This run uses the IHP SG13G2 PDK with a modified .lib file. The gates' delay, capacitance and power values were changed, so the results differ from those of the original IHP SG13G2. The other PDK files (.lef, .gds, wire RC) are unchanged.

--- config.mk ---
export PLATFORM = ihp-sg13g2
export DESIGN_NAME = mem_arbiter
export DESIGN_NICKNAME = d
export VERILOG_FILES = /design/src/rtl/mem_arbiter.sv
export SDC_FILE = /design/constraint.sdc
export NUM_CORES = 1
export LEC_CHECK = 0
export BUFFER_PORTS_ARGS = -buffer_cell sg13g2_buf_2
export CORE_MARGIN = 25
export CORE_UTILIZATION = 55
export CTS_CLUSTER_SIZE = 7
export DETAILED_ROUTE_END_ITERATION = 7
export GPL_TIMING_DRIVEN = 0
export LIB_FILES = /design/modified/sg13g2_stdcell_typ_1p20V_25C.lib
export PLACE_DENSITY = 0.94
export SYNTH_ARGS = -nofsm -noshare
export SYNTH_HDL_FRONTEND = slang
export SYNTH_SLANG_ARGS = --single-unit
--- constraint.sdc ---
create_clock -name clk -period 3 [get_ports clk]
set_input_delay 0.45 -clock clk [delete_from_list [all_inputs] [get_ports clk]]
set_output_delay 0.45 -clock clk [all_outputs]
set_load 0.01 [all_outputs]
--- src/rtl/mem_arbiter.sv ---
// mem_arbiter: merges imem fetches and dmem accesses onto one valid/ready memory bus,
// with store lane alignment, load right-justification and a bus watchdog.
// Optional misaligned-access trap: define MISALIGN_CHECK_EN.
module mem_arbiter #(
  parameter int TIMEOUT_CYCLES = 256,
  parameter int ADDR_W         = 32
) (
  input  logic              clk,
  input  logic              rst,
  input  logic              imem_ren,
  input  logic [ADDR_W-1:0] imem_addr,
  output logic [31:0]       imem_load,
  output logic              ihit,
  input  logic              dmem_ren,
  input  logic              dmem_wen,
  input  logic [ADDR_W-1:0] dmem_addr,
  input  logic [31:0]       dmem_store,
  input  logic [2:0]        dmem_width,
  output logic [31:0]       dmem_load,
  output logic              dhit,
  output logic              bus_req,
  output logic              bus_we,
  output logic [ADDR_W-1:0] bus_addr,
  output logic [31:0]       bus_wdata,
  output logic [3:0]        bus_be,
  input  logic              bus_ready,
  input  logic [31:0]       bus_rdata,
  output logic              bus_err,
  output logic              misalign_err
);

  typedef enum logic [1:0] {IDLE, DATA, INST, RESP} state_e;

  localparam int CNT_W = (TIMEOUT_CYCLES > 1) ? $clog2(TIMEOUT_CYCLES) : 1;
  localparam logic [CNT_W-1:0] CNT_LAST = CNT_W'((TIMEOUT_CYCLES > 0) ? TIMEOUT_CYCLES - 1 : 0);

  state_e            state_q, state_d;
  logic [CNT_W-1:0]  cnt_q, cnt_d;
  logic              bus_req_q, bus_req_d;
  logic              bus_we_q, bus_we_d;
  logic [ADDR_W-1:0] bus_addr_q, bus_addr_d;
  logic [31:0]       bus_wdata_q, bus_wdata_d;
  logic [3:0]        bus_be_q, bus_be_d;
  logic [1:0]        width_q, width_d;
  logic [1:0]        off_q, off_d;
  logic              ihit_q, ihit_d;
  logic              dhit_q, dhit_d;
  logic [31:0]       imem_load_q, imem_load_d;
  logic [31:0]       dmem_load_q, dmem_load_d;
  logic              bus_err_q, bus_err_d;
  logic              misalign_err_q, misalign_err_d;

  logic [3:0]        be_req;
  logic [31:0]       wdata_req;
  logic              data_req;
  logic              misalign_req;
  logic              unused_bits;

  assign data_req    = dmem_ren | dmem_wen;
  assign unused_bits = ^{dmem_width[2], imem_addr[1:0]};

`ifdef MISALIGN_CHECK_EN
  assign misalign_req = (dmem_width[1:0] == 2'b01 && dmem_addr[0]) ||
                        (dmem_width[1]            && dmem_addr[1:0] != 2'b00);
`else
  assign misalign_req = 1'b0;
`endif

  // Lane placement of the store: replicate the datum so any enabled lane holds it.
  always_comb begin
    be_req    = 4'b1111;
    wdata_req = dmem_store;
    case (dmem_width[1:0])
      2'b00: begin
        be_req    = 4'b0001 << dmem_addr[1:0];
        wdata_req = {4{dmem_store[7:0]}};
      end
      2'b01: begin
        be_req    = dmem_addr[1] ? 4'b1100 : 4'b0011;
        wdata_req = {2{dmem_store[15:0]}};
      end
      default: ;
    endcase
  end

  function automatic logic [31:0] align_load(input logic [31:0] rdata,
                                             input logic [1:0]  width,
                                             input logic [1:0]  off);
    logic [31:0] shifted;
    shifted = rdata;
    case (width)
      2'b00: begin
        shifted    = rdata >> {off, 3'b000};
        align_load = {24'h0, shifted[7:0]};
      end
      2'b01: begin
        shifted    = rdata >> {off[1], 4'b0000};
        align_load = {16'h0, shifted[15:0]};
      end
      default: align_load = shifted;
    endcase
  endfunction

  always_comb begin
    // NOTE: every _d gets a default first so no path through the case leaves one unassigned (no latches).
    state_d        = state_q;
    cnt_d          = cnt_q;
    bus_req_d      = bus_req_q;
    bus_we_d       = bus_we_q;
    bus_addr_d     = bus_addr_q;
    bus_wdata_d    = bus_wdata_q;
    bus_be_d       = bus_be_q;
    width_d        = width_q;
    off_d          = off_q;
    imem_load_d    = imem_load_q;
    dmem_load_d    = dmem_load_q;
    ihit_d         = 1'b0;
    dhit_d         = 1'b0;
    bus_err_d      = 1'b0;
    misalign_err_d = 1'b0;

    case (state_q)
      IDLE: begin
        cnt_d = '0;
        if (data_req && misalign_req) begin
          state_d        = RESP;
          dhit_d         = 1'b1;
          misalign_err_d = 1'b1;
          dmem_load_d    = '0;
        end else if (data_req) begin
          state_d     = DATA;
          bus_req_d   = 1'b1;
          bus_we_d    = dmem_wen;
          bus_addr_d  = {dmem_addr[ADDR_W-1:2], 2'b00};
          bus_wdata_d = wdata_req;
          bus_be_d    = be_req;
          width_d     = dmem_width[1:0];
          off_d       = dmem_addr[1:0];
        end else if (imem_ren) begin
          state_d    = INST;
          bus_req_d  = 1'b1;
          bus_we_d   = 1'b0;
          bus_addr_d = {imem_addr[ADDR_W-1:2], 2'b00};
          bus_be_d   = 4'b1111;
        end
      end

      DATA, INST: begin
        if (bus_ready) begin
          state_d   = RESP;
          bus_req_d = 1'b0;
          if (state_q == DATA) begin
            dhit_d      = 1'b1;
            dmem_load_d = bus_we_q ? 32'h0 : align_load(bus_rdata, width_q, off_q);
          end else begin
            ihit_d      = 1'b1;
            imem_load_d = bus_rdata;
          end
        end else if (TIMEOUT_CYCLES > 0 && cnt_q == CNT_LAST) begin
          // Watchdog abort: complete the request with a zero load and flag the error.
          state_d   = RESP;
          bus_req_d = 1'b0;
          bus_err_d = 1'b1;
          if (state_q == DATA) begin
            dhit_d      = 1'b1;
            dmem_load_d = '0;
          end else begin
            ihit_d      = 1'b1;
            imem_load_d = '0;
          end
        end else begin
          cnt_d = cnt_q + 1'b1;
        end
      end

      RESP: begin
        state_d = IDLE;
        cnt_d   = '0;
      end

      default: state_d = IDLE;
    endcase
  end

  // NOTE: sequential state uses non-blocking assignments so every flop samples pre-edge values.
  always_ff @(posedge clk) begin
    if (rst) begin
      state_q        <= IDLE;
      cnt_q          <= '0;
      bus_req_q      <= 1'b0;
      bus_we_q       <= 1'b0;
      bus_addr_q     <= '0;
      bus_wdata_q    <= '0;
      bus_be_q       <= '0;
      width_q        <= '0;
      off_q          <= '0;
      ihit_q         <= 1'b0;
      dhit_q         <= 1'b0;
      imem_load_q    <= '0;
      dmem_load_q    <= '0;
      bus_err_q      <= 1'b0;
      misalign_err_q <= 1'b0;
    end else begin
      state_q        <= state_d;
      cnt_q          <= cnt_d;
      bus_req_q      <= bus_req_d;
      bus_we_q       <= bus_we_d;
      bus_addr_q     <= bus_addr_d;
      bus_wdata_q    <= bus_wdata_d;
      bus_be_q       <= bus_be_d;
      width_q        <= width_d;
      off_q          <= off_d;
      ihit_q         <= ihit_d;
      dhit_q         <= dhit_d;
      imem_load_q    <= imem_load_d;
      dmem_load_q    <= dmem_load_d;
      bus_err_q      <= bus_err_d;
      misalign_err_q <= misalign_err_d;
    end
  end

  assign bus_req      = bus_req_q;
  assign bus_we       = bus_we_q;
  assign bus_addr     = bus_addr_q;
  assign bus_wdata    = bus_wdata_q;
  assign bus_be       = bus_be_q;
  assign ihit         = ihit_q;
  assign dhit         = dhit_q;
  assign imem_load    = imem_load_q;
  assign dmem_load    = dmem_load_q;
  assign bus_err      = bus_err_q;
  assign misalign_err = misalign_err_q;

endmodule

--- ihp-sg13g2_excerpts/config.mk ---
# Some lines of ihp-sg13g2/config.mk
# The design's config.mk overrides what is set with ?=.
export DONT_USE_CELLS += \
sg13g2_lgcp_1 \
sg13g2_sighold \
sg13g2_slgcp_1 \
sg13g2_dfrbp_2
export IO_PLACER_V ?= Metal2
export IO_PLACER_H ?= Metal3
export CORE_MARGIN ?= 17.5
export PLACE_DENSITY ?= 0.65
export MIN_ROUTING_LAYER    ?= Metal2
export MAX_ROUTING_LAYER    ?= Metal5
--- ihp-sg13g2_excerpts/tech.lef ---
# Some lines of ihp-sg13g2/lef/sg13g2_tech.lef
LAYER Metal2
  TYPE ROUTING ;
  DIRECTION VERTICAL ;
  PITCH 0.48 ;
  WIDTH 0.20 ;
END Metal2
LAYER Metal3
  TYPE ROUTING ;
  DIRECTION HORIZONTAL ;
  PITCH 0.42 ;
  WIDTH 0.20 ;
END Metal3
LAYER Metal4
  TYPE ROUTING ;
  DIRECTION VERTICAL ;
  PITCH 0.48 ;
  WIDTH 0.20 ;
END Metal4
LAYER Metal5
  TYPE ROUTING ;
  DIRECTION HORIZONTAL ;
  PITCH 0.42 ;
  WIDTH 0.20 ;
END Metal5
# Some lines of ihp-sg13g2/lef/sg13g2_stdcell.lef
SITE CoreSite
  CLASS CORE ;
  SIZE 0.48 BY 3.78 ;
END CoreSite
--- ihp-sg13g2_excerpts/setRC.tcl ---
# Some lines of ihp-sg13g2/setRC.tcl
# kohm/um and pF/um, for estimates until the routed wires are extracted.
set_layer_rc -layer Metal2 -resistance 2.53519E-03 -capacitance 1.69121E-04
set_layer_rc -layer Metal3 -resistance 1.54329E-03 -capacitance 1.82832E-04
set_layer_rc -layer Metal4 -resistance 6.31424E-04 -capacitance 1.66454E-04
set_layer_rc -layer Metal5 -resistance 6.84051E-04 -capacitance 8.57431E-05
set_wire_rc -signal -resistance 2.07259E-03 -capacitance 1.73072E-04
set_wire_rc -clock -resistance 2.48603E-03 -capacitance 1.44812E-04
--- ihp-sg13g2_excerpts/modified/cells.lib ---
/* modified .lib: these are not the original PDK's values */
/* An excerpt, not the whole library; the values are the modified ones that the flow read. Cells:
   for some kinds of gate, the type with the most instances after synthesis of the first run. Some
   cells of the worst setup path after layout of the first run are included. Delay tables are given
   for some arcs of that path, cut to the rows and columns near its slews and loads. Where several
   tables fit an arc's edges, the slowest sets its delay; tables that set no delay on this path are
   left out. The other tables are samples, cut to their first index points. Other cells, attributes
   and tables are omitted. */
/* /design/modified/sg13g2_stdcell_typ_1p20V_25C.lib (modified) */
library (sg13g2_stdcell_typ_1p20V_25C) {
  delay_model : table_lookup;
  capacitive_load_unit (1,pf);
  leakage_power_unit : "1pW";
  time_unit : "1ns";
  voltage_unit : "1V";
  nom_voltage : 1.2;
  power_lut_template (POWER_7x7ds1) {
    variable_1 : input_transition_time;
    variable_2 : total_output_net_capacitance;
  }
  lu_table_template (TIMING_DELAY_7x7ds1) {
    variable_1 : input_net_transition;
    variable_2 : total_output_net_capacitance;
  }
  power_lut_template (passive_POWER_7x1ds1) {
    variable_1 : input_transition_time;
  }
  cell (sg13g2_a21o_1) {
    area : 12.7008;
    pin (X) {
      direction : "output";
      function : "((A1*A2)+B1)";
      timing () {
        related_pin : "B1";
        timing_sense : positive_unate;
        timing_type : combinational;
        when : "(A1 * !A2)";
        cell_rise (TIMING_DELAY_7x7ds1) {
          index_1 ("0.174, 0.3294");
          index_2 ("0.001, 0.0234");
          values ( \
            "0.133086, 0.21941", \
            "0.169559, 0.261732" \
          );
        }
      }
    }
    pin (A1) {
      direction : "input";
      capacitance : 0.00184795;
    }
    pin (A2) {
      direction : "input";
      capacitance : 0.00190899;
    }
    pin (B1) {
      direction : "input";
      capacitance : 0.00178951;
    }
  }
  cell (sg13g2_a21oi_1) {
    area : 9.072;
    cell_leakage_power : 106.464;
    pin (Y) {
      direction : "output";
      function : "!((A1*A2)+B1)";
    }
    pin (A1) {
      direction : "input";
      capacitance : 0.00204947;
    }
    pin (A2) {
      direction : "input";
      capacitance : 0.00207365;
    }
    pin (B1) {
      direction : "input";
      capacitance : 0.00195724;
    }
  }
  cell (sg13g2_and2_1) {
    area : 9.072;
    cell_leakage_power : 136.234;
    pin (X) {
      direction : "output";
      function : "(A*B)";
      timing () {
        related_pin : "A";
        timing_sense : positive_unate;
        timing_type : combinational;
        cell_rise (TIMING_DELAY_7x7ds1) {
          index_1 ("0.0186, 0.0966");
          index_2 ("0.001, 0.0234, 0.039");
          values ( \
            "0.0987833, 0.201272, 0.26639", \
            "0.146746, 0.250685, 0.315689" \
          );
        }
      }
    }
    pin (A) {
      direction : "input";
      capacitance : 0.0019832;
    }
    pin (B) {
      direction : "input";
      capacitance : 0.00197817;
    }
  }
  cell (sg13g2_buf_1) {
    area : 7.2576;
    cell_leakage_power : 78.3251;
    pin (X) {
      direction : "output";
      function : "A";
    }
    pin (A) {
      direction : "input";
      capacitance : 0.00224076;
    }
  }
  cell (sg13g2_buf_4) {
    area : 14.5152;
    pin (X) {
      direction : "output";
      function : "A";
      timing () {
        related_pin : "A";
        timing_sense : positive_unate;
        timing_type : combinational;
        cell_fall (TIMING_DELAY_7x7ds1) {
          index_1 ("0.0186, 0.0966");
          index_2 ("0.001, 0.0936");
          values ( \
            "0.075558, 0.153242", \
            "0.120813, 0.199717" \
          );
        }
      }
    }
    pin (A) {
      direction : "input";
      capacitance : 0.00366513;
    }
  }
  cell (sg13g2_dfrbpq_1) {
    area : 48.9888;
    cell_leakage_power : 357.361;
    pin (Q) {
      direction : "output";
      function : "IQ";
      timing () {
        related_pin : "CLK";
        timing_sense : non_unate;
        timing_type : rising_edge;
        cell_fall (TIMING_DELAY_7x7ds1) {
          index_1 ("0.0186, 0.0966, 0.174");
          index_2 ("0.001, 0.0234");
          values ( \
            "0.274627, 0.37223", \
            "0.341571, 0.439398", \
            "0.386575, 0.48435" \
          );
        }
      }
    }
    pin (CLK) {
      direction : "input";
      capacitance : 0.00232653;
      internal_power () {
        rise_power (passive_POWER_7x1ds1) {
          index_1 ("0.0186, 0.0966, 0.174");
          values ( \
            "0.0167911, 0.016204, 0.0162441" \
          );
        }
      }
    }
    pin (D) {
      direction : "input";
      capacitance : 0.00119248;
    }
    pin (RESET_B) {
      direction : "input";
      capacitance : 0.00427279;
    }
    ff (IQ,IQN) {
      clear : "RESET_B'";
      clocked_on : "CLK";
      next_state : "D";
    }
  }
  cell (sg13g2_inv_1) {
    area : 5.4432;
    cell_leakage_power : 73.0837;
    pin (Y) {
      direction : "output";
      function : "!(A)";
      timing () {
        related_pin : "A";
        timing_sense : negative_unate;
        timing_type : combinational;
        cell_rise (TIMING_DELAY_7x7ds1) {
          index_1 ("0.0186, 0.0966");
          index_2 ("0.001, 0.0234, 0.039");
          values ( \
            "0.024472, 0.101027, 0.152483", \
            "0.0474017, 0.151581, 0.205087" \
          );
        }
      }
    }
    pin (A) {
      direction : "input";
      capacitance : 0.00295347;
    }
  }
  cell (sg13g2_mux2_1) {
    area : 18.144;
    cell_leakage_power : 293.143;
    pin (X) {
      direction : "output";
      function : "(!S*A0)+(S*A1)";
      timing () {
        related_pin : "A0";
        timing_sense : positive_unate;
        timing_type : combinational;
        cell_rise (TIMING_DELAY_7x7ds1) {
          index_1 ("0.0186, 0.0966, 0.174");
          index_2 ("0.001, 0.0234, 0.039");
          values ( \
            "0.125198, 0.23711, 0.307454", \
            "0.181476, 0.293915, 0.364412", \
            "0.219773, 0.333627, 0.404351" \
          );
        }
      }
      internal_power () {
        related_pin : "S";
        rise_power (POWER_7x7ds1) {
          index_1 ("0.0186, 0.0966, 0.174");
          index_2 ("0.001, 0.0234");
          values ( \
            "0.00835063, 0.00870078", \
            "0.0082666, 0.00859899", \
            "0.00823789, 0.00850515" \
          );
        }
      }
    }
    pin (A0) {
      direction : "input";
      capacitance : 0.00225225;
    }
    pin (A1) {
      direction : "input";
      capacitance : 0.00233653;
    }
    pin (S) {
      direction : "input";
      capacitance : 0.00409075;
    }
  }
  cell (sg13g2_nand2_1) {
    area : 7.2576;
    cell_leakage_power : 99.9321;
    pin (Y) {
      direction : "output";
      function : "!(A*B)";
      timing () {
        related_pin : "A";
        timing_sense : negative_unate;
        timing_type : combinational;
        cell_rise (TIMING_DELAY_7x7ds1) {
          index_1 ("0.0186, 0.0966");
          index_2 ("0.001, 0.0234, 0.039");
          values ( \
            "0.0302149, 0.115524, 0.173028", \
            "0.0581284, 0.172252, 0.231807" \
          );
        }
      }
    }
    pin (A) {
      direction : "input";
      capacitance : 0.00210673;
    }
    pin (B) {
      direction : "input";
      capacitance : 0.00217403;
    }
  }
  cell (sg13g2_nor2_1) {
    area : 7.2576;
    cell_leakage_power : 77.9481;
    pin (Y) {
      direction : "output";
      function : "!(A+B)";
      internal_power () {
        related_pin : "B";
        rise_power (POWER_7x7ds1) {
          index_1 ("0.0186, 0.0966");
          index_2 ("0.001, 0.0234, 0.039");
          values ( \
            "0.00197527, 0.00234472, 0.00234694", \
            "0.0019015, 0.00212074, 0.00215215" \
          );
        }
      }
    }
    pin (A) {
      direction : "input";
      capacitance : 0.00255417;
    }
    pin (B) {
      direction : "input";
      capacitance : 0.00245201;
    }
  }
  cell (sg13g2_nor4_1) {
    area : 10.8864;
    pin (Y) {
      direction : "output";
      function : "!(A+B+C+D)";
      timing () {
        related_pin : "B";
        timing_sense : negative_unate;
        timing_type : combinational;
        cell_rise (TIMING_DELAY_7x7ds1) {
          index_1 ("0.0966, 0.174");
          index_2 ("0.001, 0.0234");
          values ( \
            "0.15644, 0.464723", \
            "0.175714, 0.488878" \
          );
        }
      }
    }
    pin (A) {
      direction : "input";
      capacitance : 0.00250887;
    }
    pin (B) {
      direction : "input";
      capacitance : 0.00252252;
    }
    pin (C) {
      direction : "input";
      capacitance : 0.00249676;
    }
    pin (D) {
      direction : "input";
      capacitance : 0.00237938;
    }
  }
  cell (sg13g2_o21ai_1) {
    area : 9.072;
    cell_leakage_power : 173.497;
    pin (Y) {
      direction : "output";
      function : "!((A1+A2)*B1)";
      timing () {
        related_pin : "A1";
        timing_sense : negative_unate;
        timing_type : combinational;
        cell_fall (TIMING_DELAY_7x7ds1) {
          index_1 ("0.0186, 0.0966, 0.174, 0.3294");
          index_2 ("0.001, 0.0234");
          values ( \
            "0.0917585, 0.27994", \
            "0.14496, 0.349579", \
            "0.177974, 0.40847", \
            "0.220711, 0.504007" \
          );
        }
      }
    }
    pin (A1) {
      direction : "input";
      capacitance : 0.00296696;
    }
    pin (A2) {
      direction : "input";
      capacitance : 0.00293973;
    }
    pin (B1) {
      direction : "input";
      capacitance : 0.00282447;
    }
  }
  cell (sg13g2_or2_1) {
    area : 9.072;
    cell_leakage_power : 80.4265;
    pin (X) {
      direction : "output";
      function : "(A+B)";
      timing () {
        related_pin : "A";
        timing_sense : positive_unate;
        timing_type : combinational;
        cell_rise (TIMING_DELAY_7x7ds1) {
          index_1 ("0.0186, 0.0966");
          index_2 ("0.001, 0.0234");
          values ( \
            "0.100896, 0.21899", \
            "0.167419, 0.28645" \
          );
        }
      }
    }
    pin (A) {
      direction : "input";
      capacitance : 0.00244406;
    }
    pin (B) {
      direction : "input";
      capacitance : 0.00227415;
    }
  }
  cell (sg13g2_tiehi) {
    area : 7.2576;
    cell_leakage_power : 62.7114;
    pin (L_HI) {
      direction : "output";
      function : "1";
    }
  }
  cell (sg13g2_xnor2_1) {
    area : 14.5152;
    cell_leakage_power : 214.244;
    pin (Y) {
      direction : "output";
      function : "!(A^B)";
      timing () {
        related_pin : "A";
        timing_sense : non_unate;
        timing_type : combinational;
        cell_rise (TIMING_DELAY_7x7ds1) {
          index_1 ("0.0186, 0.0966");
          index_2 ("0.001, 0.0234");
          values ( \
            "0.0718029, 0.246068", \
            "0.108158, 0.28853" \
          );
        }
      }
    }
    pin (A) {
      direction : "input";
      capacitance : 0.00489096;
    }
    pin (B) {
      direction : "input";
      capacitance : 0.00442683;
    }
  }
}
Results with the modified .lib:
Cells and area after synthesis of the first run, for the excerpt's cell types
Cells by type
  dfrbpq_1: number 149, total area 7299.3 um^2
  nor2_1: number 100, total area 725.8 um^2
  nand2_1: number 91, total area 660.4 um^2
  a21oi_1: number 75, total area 680.4 um^2
  mux2_1: number 62, total area 1124.9 um^2
  o21ai_1: number 52, total area 471.7 um^2
  and2_1: number 35, total area 317.5 um^2
  a21o_1: number 33, total area 419.1 um^2
  buf_1: number 30, total area 217.7 um^2
  nor4_1: number 16, total area 174.2 um^2
  buf_4: number 13, total area 188.7 um^2
  or2_1: number 10, total area 90.7 um^2
  inv_1: number 4, total area 21.8 um^2
  xnor2_1: number 1, total area 14.5 um^2
  tiehi: number 1, total area 7.3 um^2
  other types (17): number 144, total area 1678.0 um^2
  total: number 816, total area 14092.1 um^2

Worst setup path after layout of the first run, arc by arc
With extracted wires. A load is pins plus wire; the timer also models wire resistance, so a delay can differ from the table's value at that load.
Launch
  kind: flip-flop to flip-flop
  launch clock arrival: 0.4493 ns
Arcs
  dfrbpq_1: timing arc CLK to Q, edge in and out rise to fall, wire delay to the input 0.0000 ns, input slew 0.0267 ns, fanout 1, load 0.0066 pF, cell delay 0.3059 ns, output arrival 0.7551 ns
  buf_4: timing arc A to X, edge in and out fall to fall, wire delay to the input 0.0001 ns, input slew 0.0524 ns, fanout 3, load 0.0146 pF, cell delay 0.1066 ns, output arrival 0.8618 ns
  buf_1: timing arc A to X, edge in and out fall to fall, wire delay to the input 0.0001 ns, input slew 0.0324 ns, fanout 8, load 0.0304 pF, cell delay 0.1564 ns, output arrival 1.0183 ns
  nor2b_1: timing arc A to Y, edge in and out fall to rise, wire delay to the input 0.0000 ns, input slew 0.1206 ns, fanout 1, load 0.0039 pF, cell delay 0.0940 ns, output arrival 1.1123 ns
  buf_2: timing arc A to X, edge in and out rise to rise, wire delay to the input 0.0000 ns, input slew 0.0779 ns, fanout 5, load 0.0283 pF, cell delay 0.1531 ns, output arrival 1.2654 ns
  buf_4: timing arc A to X, edge in and out rise to rise, wire delay to the input 0.0005 ns, input slew 0.0823 ns, fanout 3, load 0.0112 pF, cell delay 0.1372 ns, output arrival 1.4031 ns
  buf_1: timing arc A to X, edge in and out rise to rise, wire delay to the input 0.0001 ns, input slew 0.0375 ns, fanout 8, load 0.0316 pF, cell delay 0.1769 ns, output arrival 1.5800 ns
  o21ai_1: timing arc A1 to Y, edge in and out rise to fall, wire delay to the input 0.0001 ns, input slew 0.1623 ns, fanout 1, load 0.0063 pF, cell delay 0.2268 ns, output arrival 1.8070 ns
  nor4_1: timing arc B to Y, edge in and out fall to rise, wire delay to the input 0.0001 ns, input slew 0.1378 ns, fanout 1, load 0.0064 pF, cell delay 0.2416 ns, output arrival 2.0487 ns
  a21o_1: timing arc B1 to X, edge in and out rise to rise, wire delay to the input 0.0001 ns, input slew 0.1935 ns, fanout 1, load 0.0037 pF, cell delay 0.1482 ns, output arrival 2.1970 ns
End of the path
  arrival time: 2.1970 ns
  data required time: 3.2454 ns
  slack: 1.0483 ns

Results with the modified .lib:
==> metrics, run 1 <==
outcome=finished with violations; violated checks=fanout limit; post-route fraction of the period consumed by the critical path=65.1%; worst-path maximum fanout=8; global-route usage over all layers=11.6%; leakage power=434 nW; path category of the worst min-delay check=in -> reg; full die area=between 40,000 and 50,000 µm²; xor and xnor area share after synthesis=0.206%; Cell Rows=just over 40; maximum vdd drop=0.00644 V; worst path cell trace=buf_4 -> buf_1 -> nor2b_1 -> buf_2 -> buf_4 -> buf_1 -> o21ai_1 -> nor4_1 -> a21o_1; cells resized by post-CTS repair=0; DRC violation count after routing=0; cell type of the slowest stage on the worst timing path=sg13g2_dfrbpq_1; # nets final=1,475; number of detailed-route iterations in the first pass=4; Placer Congestion=0.591; buffers inserted during post-CTS setup optimization=0; wire length on Metal3=15.9 mm; leading register cell type out of synthesis=sg13g2_dfrbpq_1; largest cells by area after synthesis=sg13g2_dfrbpq_1 52%, sg13g2_mux2_1 8.0%, sg13g2_nor2_1 5.2%; most common cell in the synthesized netlist=sg13g2_dfrbpq_1; synth-to-layout area growth=39.1%; Power Total=about 8.1 mW; routed wire length per instance=29.4 µm; CTS tree=done; final hold viol count=0; category of the worst setup path capture point=flop; detailed-route wire length=39.6 mm; launch point of the critical path=width_q[0]; starting utilization of the core area=57.1%; Root Buffer=sg13g2_buf_8; number of max-slew violations in the final report=0; global-route wire length before repair=57.8 mm; peak per-stage delay on the critical path=between 300 and 400 ps; count of different cell masters after synthesis=32; total length of routed Metal4 wires=1.66 mm; CTS Buf Count=49; post-route ant nets=0; fmax=0.512 GHz; vias in the first global route=7,621; CTS clock-pin slew for the worst setup and hold paths=30 ps; Hold Path Origin=bus_rdata[0]; unrepaired setup endpoints after global routing=no; die boundary height=~210 µm; well tap count=0; complex-gate fraction of the synthesized area=11.8%; ratio of total power to cell area=411 nW/µm²; worst r2r src=width_q[0]; synthesized instance count=816; CP Data Required Time=3250 ps; Synth Register Bits=149; H-Tree Depth=5; Worst Hold Margin=243 ps; family of cells with the greatest summed delay on the critical path=buffers and inverters; Bufs and invs on worst path=5; post-synthesis cell type with the largest combined area=sg13g2_dfrbpq_1; number of top-level design ports=275; hold_buf cts=0; pins over their fanout limit=1; Max-Cap Viols=0; share of synthesized area spent on multiplexers=approximately 8.0%; Crit Path Class=reg -> reg; vias after detailed routing=7,604; combined area of all synthesized cells=14,100 µm²; core area=~25,000 µm²; Die Width=210 µm; Yosys top cell area share=51.8%; leading post-synthesis cells by instance count=149 x sg13g2_dfrbpq_1, 100 x sg13g2_nor2_1, 91 x sg13g2_nand2_1; initial antenna violation count=0; post-detailed-placement half-perimeter wirelength=32.3 mm; startpoint type of the worst setup path=flop; dominant combinational cell family by area after synthesis=simple AND/OR/NAND/NOR gates; basic-gate share of the synthesized area counting and, or, nand and nor cells=22.7%; Ys Warns=1; setup violators final=0; worst slew slack as a fraction of its limit=~89%; share of the yosys chip area belonging to registers=51.8%; final critical delay including setup and external delays=1950 ps; maximum clock insertion buffer count=3; Antenna Cells=0; fraction of final layout cells sized beyond drive strength 1=30.1%; Total Negative Setup Slacks=0 ps; violation count after the first detailed-route iteration=649; IO buf count=266; clock tree skew after final layout=8.26 ps; endpoint arrival time on the critical path=2200 ps; gr ovfl total=0; insertion delay to the later sink of the worst-skew pair=460 ps; average instance area after synthesis=17.3 µm²; DRT Metal2 WL=around 22 mm; routed via count divided by cell count=about 5.6; sinks on the clock net=149; slew at the pin closest to its max-slew limit=around 280 ps; pin count of the biggest net entering global routing=17
==> metrics by stage <==
stage | setup WS (ps) | cell area [µm²] | std cells | util (%)
5_1_grt | 930 | 19600 | 1347 | 79.3
3_3_place_gp | 1270 | 17600 | 1232 | 71.2
3_5_place_dp | 903 | 18000 | 1287 | 72.9
4_1_cts | 1090 | 19600 | 1347 | 79.3
6_report | 1050 | 19600 | 1347 | 79.3
2_1_floorplan | 1470 | 15200 | 966 | -
==> kinds of logic after synthesis <==
group                     Yosys count
and+or+nand+nor                   356
AOI/OAI and AO/OA                 168
DFF                               149
buffers and inverters              77
muxes                              62
xor gates and xnor gates            2
other                               2
==> layout by cell type, fill, tap and decap left out, drive strengths merged <==
cell,n
a21o,33
a21oi,75
a22oi,8
and2,35
and3,2
and4,4
buf,454
dfrbpq,149
inv,4
mux2,62
nand2,93
nand2b,13
nand3,3
nand3b,1
nand4,1
nor2,102
nor2b,14
nor3,60
nor4,16
o21ai,52
or2,10
or3,2
tiehi,149
tielo,3
xnor2,1
xor2,1
==> worst register-to-register path, stage delays in order (launching register included) <==
cell and delay (ps):
sg13g2_dfrbpq_1 310, sg13g2_buf_4 110, sg13g2_buf_1 160, sg13g2_nor2b_1 90, sg13g2_buf_2 150, sg13g2_buf_4 140
sg13g2_buf_1 180, sg13g2_o21ai_1 230, sg13g2_nor4_1 240, sg13g2_a21o_1 150
==> flip-flops by register name (all words and copies together), names as in the netlist, 2 cells and up <==
name and flops:
cnt_q 8, dmem_load 32, bus_wdata 32, width_q 2, bus_addr 30, off_q 2, bus_be 4, imem_load 32
state_q 2
==> path summary, 6_finish.rpt <==
path | endpoint | slack, ps | cells after the start
min | imem_load[0] | 240 | 3
min reg2reg | dmem_load[21] | 500 | 1
max reg2reg | dmem_load[6] | 1050 | 9
max | dmem_load[6] | 1050 | 9
==> area by class of cell <==
cell class | instances | area (µm²)
sequential | 149 | 7300
multi-input combinational | 588 | 6010
fill | 1000 | 5100
timing repair buffer | 321 | 2810
clock buffer | 60 | 1600
tie | 152 | 1100
buffer | 73 | 751
inverter | 4 | 21.8
==> metal layers <==
metal   vias to the layer above  part of all wire [%]  global-route usage (%)
Metal1                     3797                     -                       -
Metal2                     3511                    55                    31.3
Metal3                      287                    40                    16.6
Metal4                        9                   4.2                   0.108
Metal5                        -                  0.12                       0
==> where the power goes <==
group | switching, mW | internal, mW | total (mW)
clock network | 0.655 | 2.28 | 2.93
registers | 0.0432 | 4.35 | 4.39
logic | 0.362 | 0.365 | 0.727
Power figures use the tool's default switching activity.
==> run 2, diff against run 1 <==
--- a/config.mk
+++ b/config.mk
@@ -7,12 +7,12 @@
 export LEC_CHECK = 0
 export BUFFER_PORTS_ARGS = -buffer_cell sg13g2_buf_2
 export CORE_MARGIN = 25
-export CORE_UTILIZATION = 55
+export CORE_UTILIZATION = 52
 export CTS_CLUSTER_SIZE = 7
 export DETAILED_ROUTE_END_ITERATION = 7
 export GPL_TIMING_DRIVEN = 0
 export LIB_FILES = /design/modified/sg13g2_stdcell_typ_1p20V_25C.lib
-export PLACE_DENSITY = 0.94
+export PLACE_DENSITY = 0.9
 export SYNTH_ARGS = -nofsm -noshare
 export SYNTH_HDL_FRONTEND = slang
 export SYNTH_SLANG_ARGS = --single-unit
==> constraint.sdc (replaced) <==
create_clock -name clk -period 1.8 [get_ports clk]
set_input_delay 0.27 -clock clk [delete_from_list [all_inputs] [get_ports clk]]
set_output_delay 0.27 -clock clk [all_outputs]
set_load 0.01 [all_outputs]
Results with the modified .lib:
==> run 2 against run 1 <==
Net effect: the flow still finishes with violations (fanout limit); die area rose by 4.4%; non-clock buffer count grew 14; largest cell class unchanged; worst hold slack got worse by 180 ps; largest power group unchanged.
==> metrics, run 2 (synthesis gave the netlist of run 1 again) <==
final critical delay including setup and external delays=1770 ps; R2R setup slack=30 ps; full die area=46,100 µm²; leakage power=546 nW; outcome=finished with violations; worst reg2reg path endpoint=imem_load[16]; global-route wire length before repair=56.8 mm; post-route fraction of the period consumed by the critical path=98.5%; vias in the first global route=about 7,600; area of the multi-input gates=6050 µm²; well tap count=0; switching power=1.77 mW; category of the worst setup path capture point=flop; final hold viol count=0; most frequent standard cell in the layout excluding fill and tap cells=sg13g2_buf_2; pre-CTS setup slack=-134 ps; synth-to-layout area growth=40.7%; Logic pwr share=9.1%; violation count after the first detailed-route iteration=568; worst r2r src=cnt_q[2]; endpoint arrival time on the critical path=1990 ps; maximum vdd drop=roughly 0.0078 V; gr ovfl total=0; sinks on the clock net=roughly 150; DRC violation count after routing=0; Crit Path Class=reg -> reg; IO buf count=266; final standard cell area without fillers=19,800 µm²; vias after detailed routing=around 7,500; post-route ant nets=0; Worst R2R Path Depth=7; routed via count divided by cell count=5.54; worst slew slack as a fraction of its limit=88.4%; routed wire length per instance=29.0 µm; fraction of power spent switching nets=13.1%; fmax=between 0.5 and 0.6 GHz; global-route usage over all layers=around 11%; slew at the pin closest to its max-slew limit=290 ps; sequential share of power=a little over half; Root Buffer=sg13g2_buf_8; worst-path maximum fanout=8; number of stages on the worst hold path=3; DRT Metal2 WL=between 20 and 25 mm; Worst Hold Endpoint=imem_load[0]; violated checks=fanout limit; detailed-route wire length=between 30 and 40 mm; number of detailed-route iterations in the first pass=5; total length of routed Metal4 wires=1.73 mm; Hold Path Origin=bus_rdata[0]; maximum clock insertion buffer count=3; post-route worst setup slack=27.7 ps; pin count of the biggest net entering global routing=17; clock tree skew after final layout=11.0 ps; pins over their fanout limit=1; number of top-level design ports=roughly 280; starting utilization of the core area=52.8%; path category of the worst min-delay check=in -> reg; ratio of total power to cell area=a little under 700 nW/µm²; Cell Rows=43; core area=26,700 µm²; Antenna Cells=0; most frequent cells in the layout=318 x sg13g2_buf_2, 149 x sg13g2_tiehi, 141 x sg13g2_dfrbpq_1; CTS clock-pin slew for the worst setup and hold paths=~30 ps; number of max-slew violations in the final report=0; fill cell count=1,212; CTS Buf Count=49; H-Tree Depth=5; Placer Congestion=slightly below 0.6; Max-Cap Viols=0; setup violators final=0; initial antenna violation count=0; CTS tree=done; cell-internal power=around 12 mW; startpoint type of the worst setup path=flop; post-detailed-placement half-perimeter wirelength=~32 mm; # nets final=1,489; footprint of the flip-flops and latches=7310 µm²; Clk pwr share=between 30% and 40%; placed standard-cell area=18,000 µm²; die boundary height=between 200 and 250 µm; fraction of final layout cells sized beyond drive strength 1=between 30% and 40%; Die Width=between 200 and 250 µm; Worst Hold Margin=68.0 ps; CP Data Required Time=2020 ps; wire length on Metal3=between 15 and 20 mm; insertion delay to the later sink of the worst-skew pair=460 ps
-- run 2: changes by cell type in the layout (fill, tap and decap cells not counted), sizes merged --
| cell | previous run | this run |
|---|---|---|
| buf | 454 | 468 |
-- run 2: worst max-delay path by stage --
stage | from | to | slack [ps] | depth (start not counted)
6_report | cnt_q[2] | imem_load[16] | 30 | 7
3_3_place_gp | state_q[0] | dmem_load[23] | 180 | 6
3_5_place_dp | dmem_wen | bus_wdata[30] | -130 | 10
2_1_floorplan | cnt_q[4] | imem_load[22] | 370 | 6
5_1_grt | cnt_q[2] | imem_load[19] | -20 | 7
4_1_cts | cnt_q[0] | imem_load[28] | 0.5 | 7
-- run 2: cell type report --
type	instances	area share, %
plain buffers	73	3.87
clock buffers	60	8.09
tie cells	152	5.56
inverters	4	0.110
repair buffers	335	15.0
multi-input cells	588	30.5
flip-flops and latches	149	36.9
-- run 2: metrics by stage --
step | utilization (%) | std cells | setup TNS (ps) | power [mW]
3_3_place_gp | 65.9 | 1232 | 0 | 8.47
6_report | 74.3 | 1361 | 0 | 13.5
5_1_grt | 74.3 | 1361 | -254 | 13.8
2_1_floorplan | - | 966 | 0 | 7.97
3_5_place_dp | 67.4 | 1287 | -4000 | 8.56
4_1_cts | 73.5 | 1347 | 0 | 13.4
-- run 2: timing repair --
action | in CTS | in global routing
pin swaps | 7 | 14
hold buffers | 0 | 0
cloned | 0 | 0
resized for setup | 14 | 26
setup buffers | 0 | 14
endpoints found under the setup margin | 59 | 71
-- run 2: worst max-delay path, cell delays in order, from the launching register on --
cell	delay, ps
sg13g2_dfrbpq_2	360
sg13g2_and4_1	320
sg13g2_a21oi_2	110
sg13g2_buf_8	130
sg13g2_buf_4	110
sg13g2_buf_2	140
sg13g2_o21ai_1	240
sg13g2_a21oi_1	140
-- run 2: power by group through the flow --
| stage | Clock (mW) | Combinational, mW | Sequential [mW] |
|---|---|---|---|
| after global placement | 0 | 1.10 | 7.37 |
| after floorplan | 0 | 0.564 | 7.41 |
| after global routing | 5.10 | 1.33 | 7.33 |
| after detailed placement | 0 | 1.18 | 7.38 |
| final | 4.90 | 1.23 | 7.32 |
| after CTS | 4.93 | 1.19 | 7.32 |
-- run 2: routing by layer --
metal | vias up | GRT usage (%) | share of wire [%]
Metal3 | 284 | 15.9 | 40
Metal4 | 4 | 0.270 | 4.4
Metal1 | 3839 | - | -
Metal5 | - | 0 | 0.074
Metal2 | 3416 | 29.7 | 55
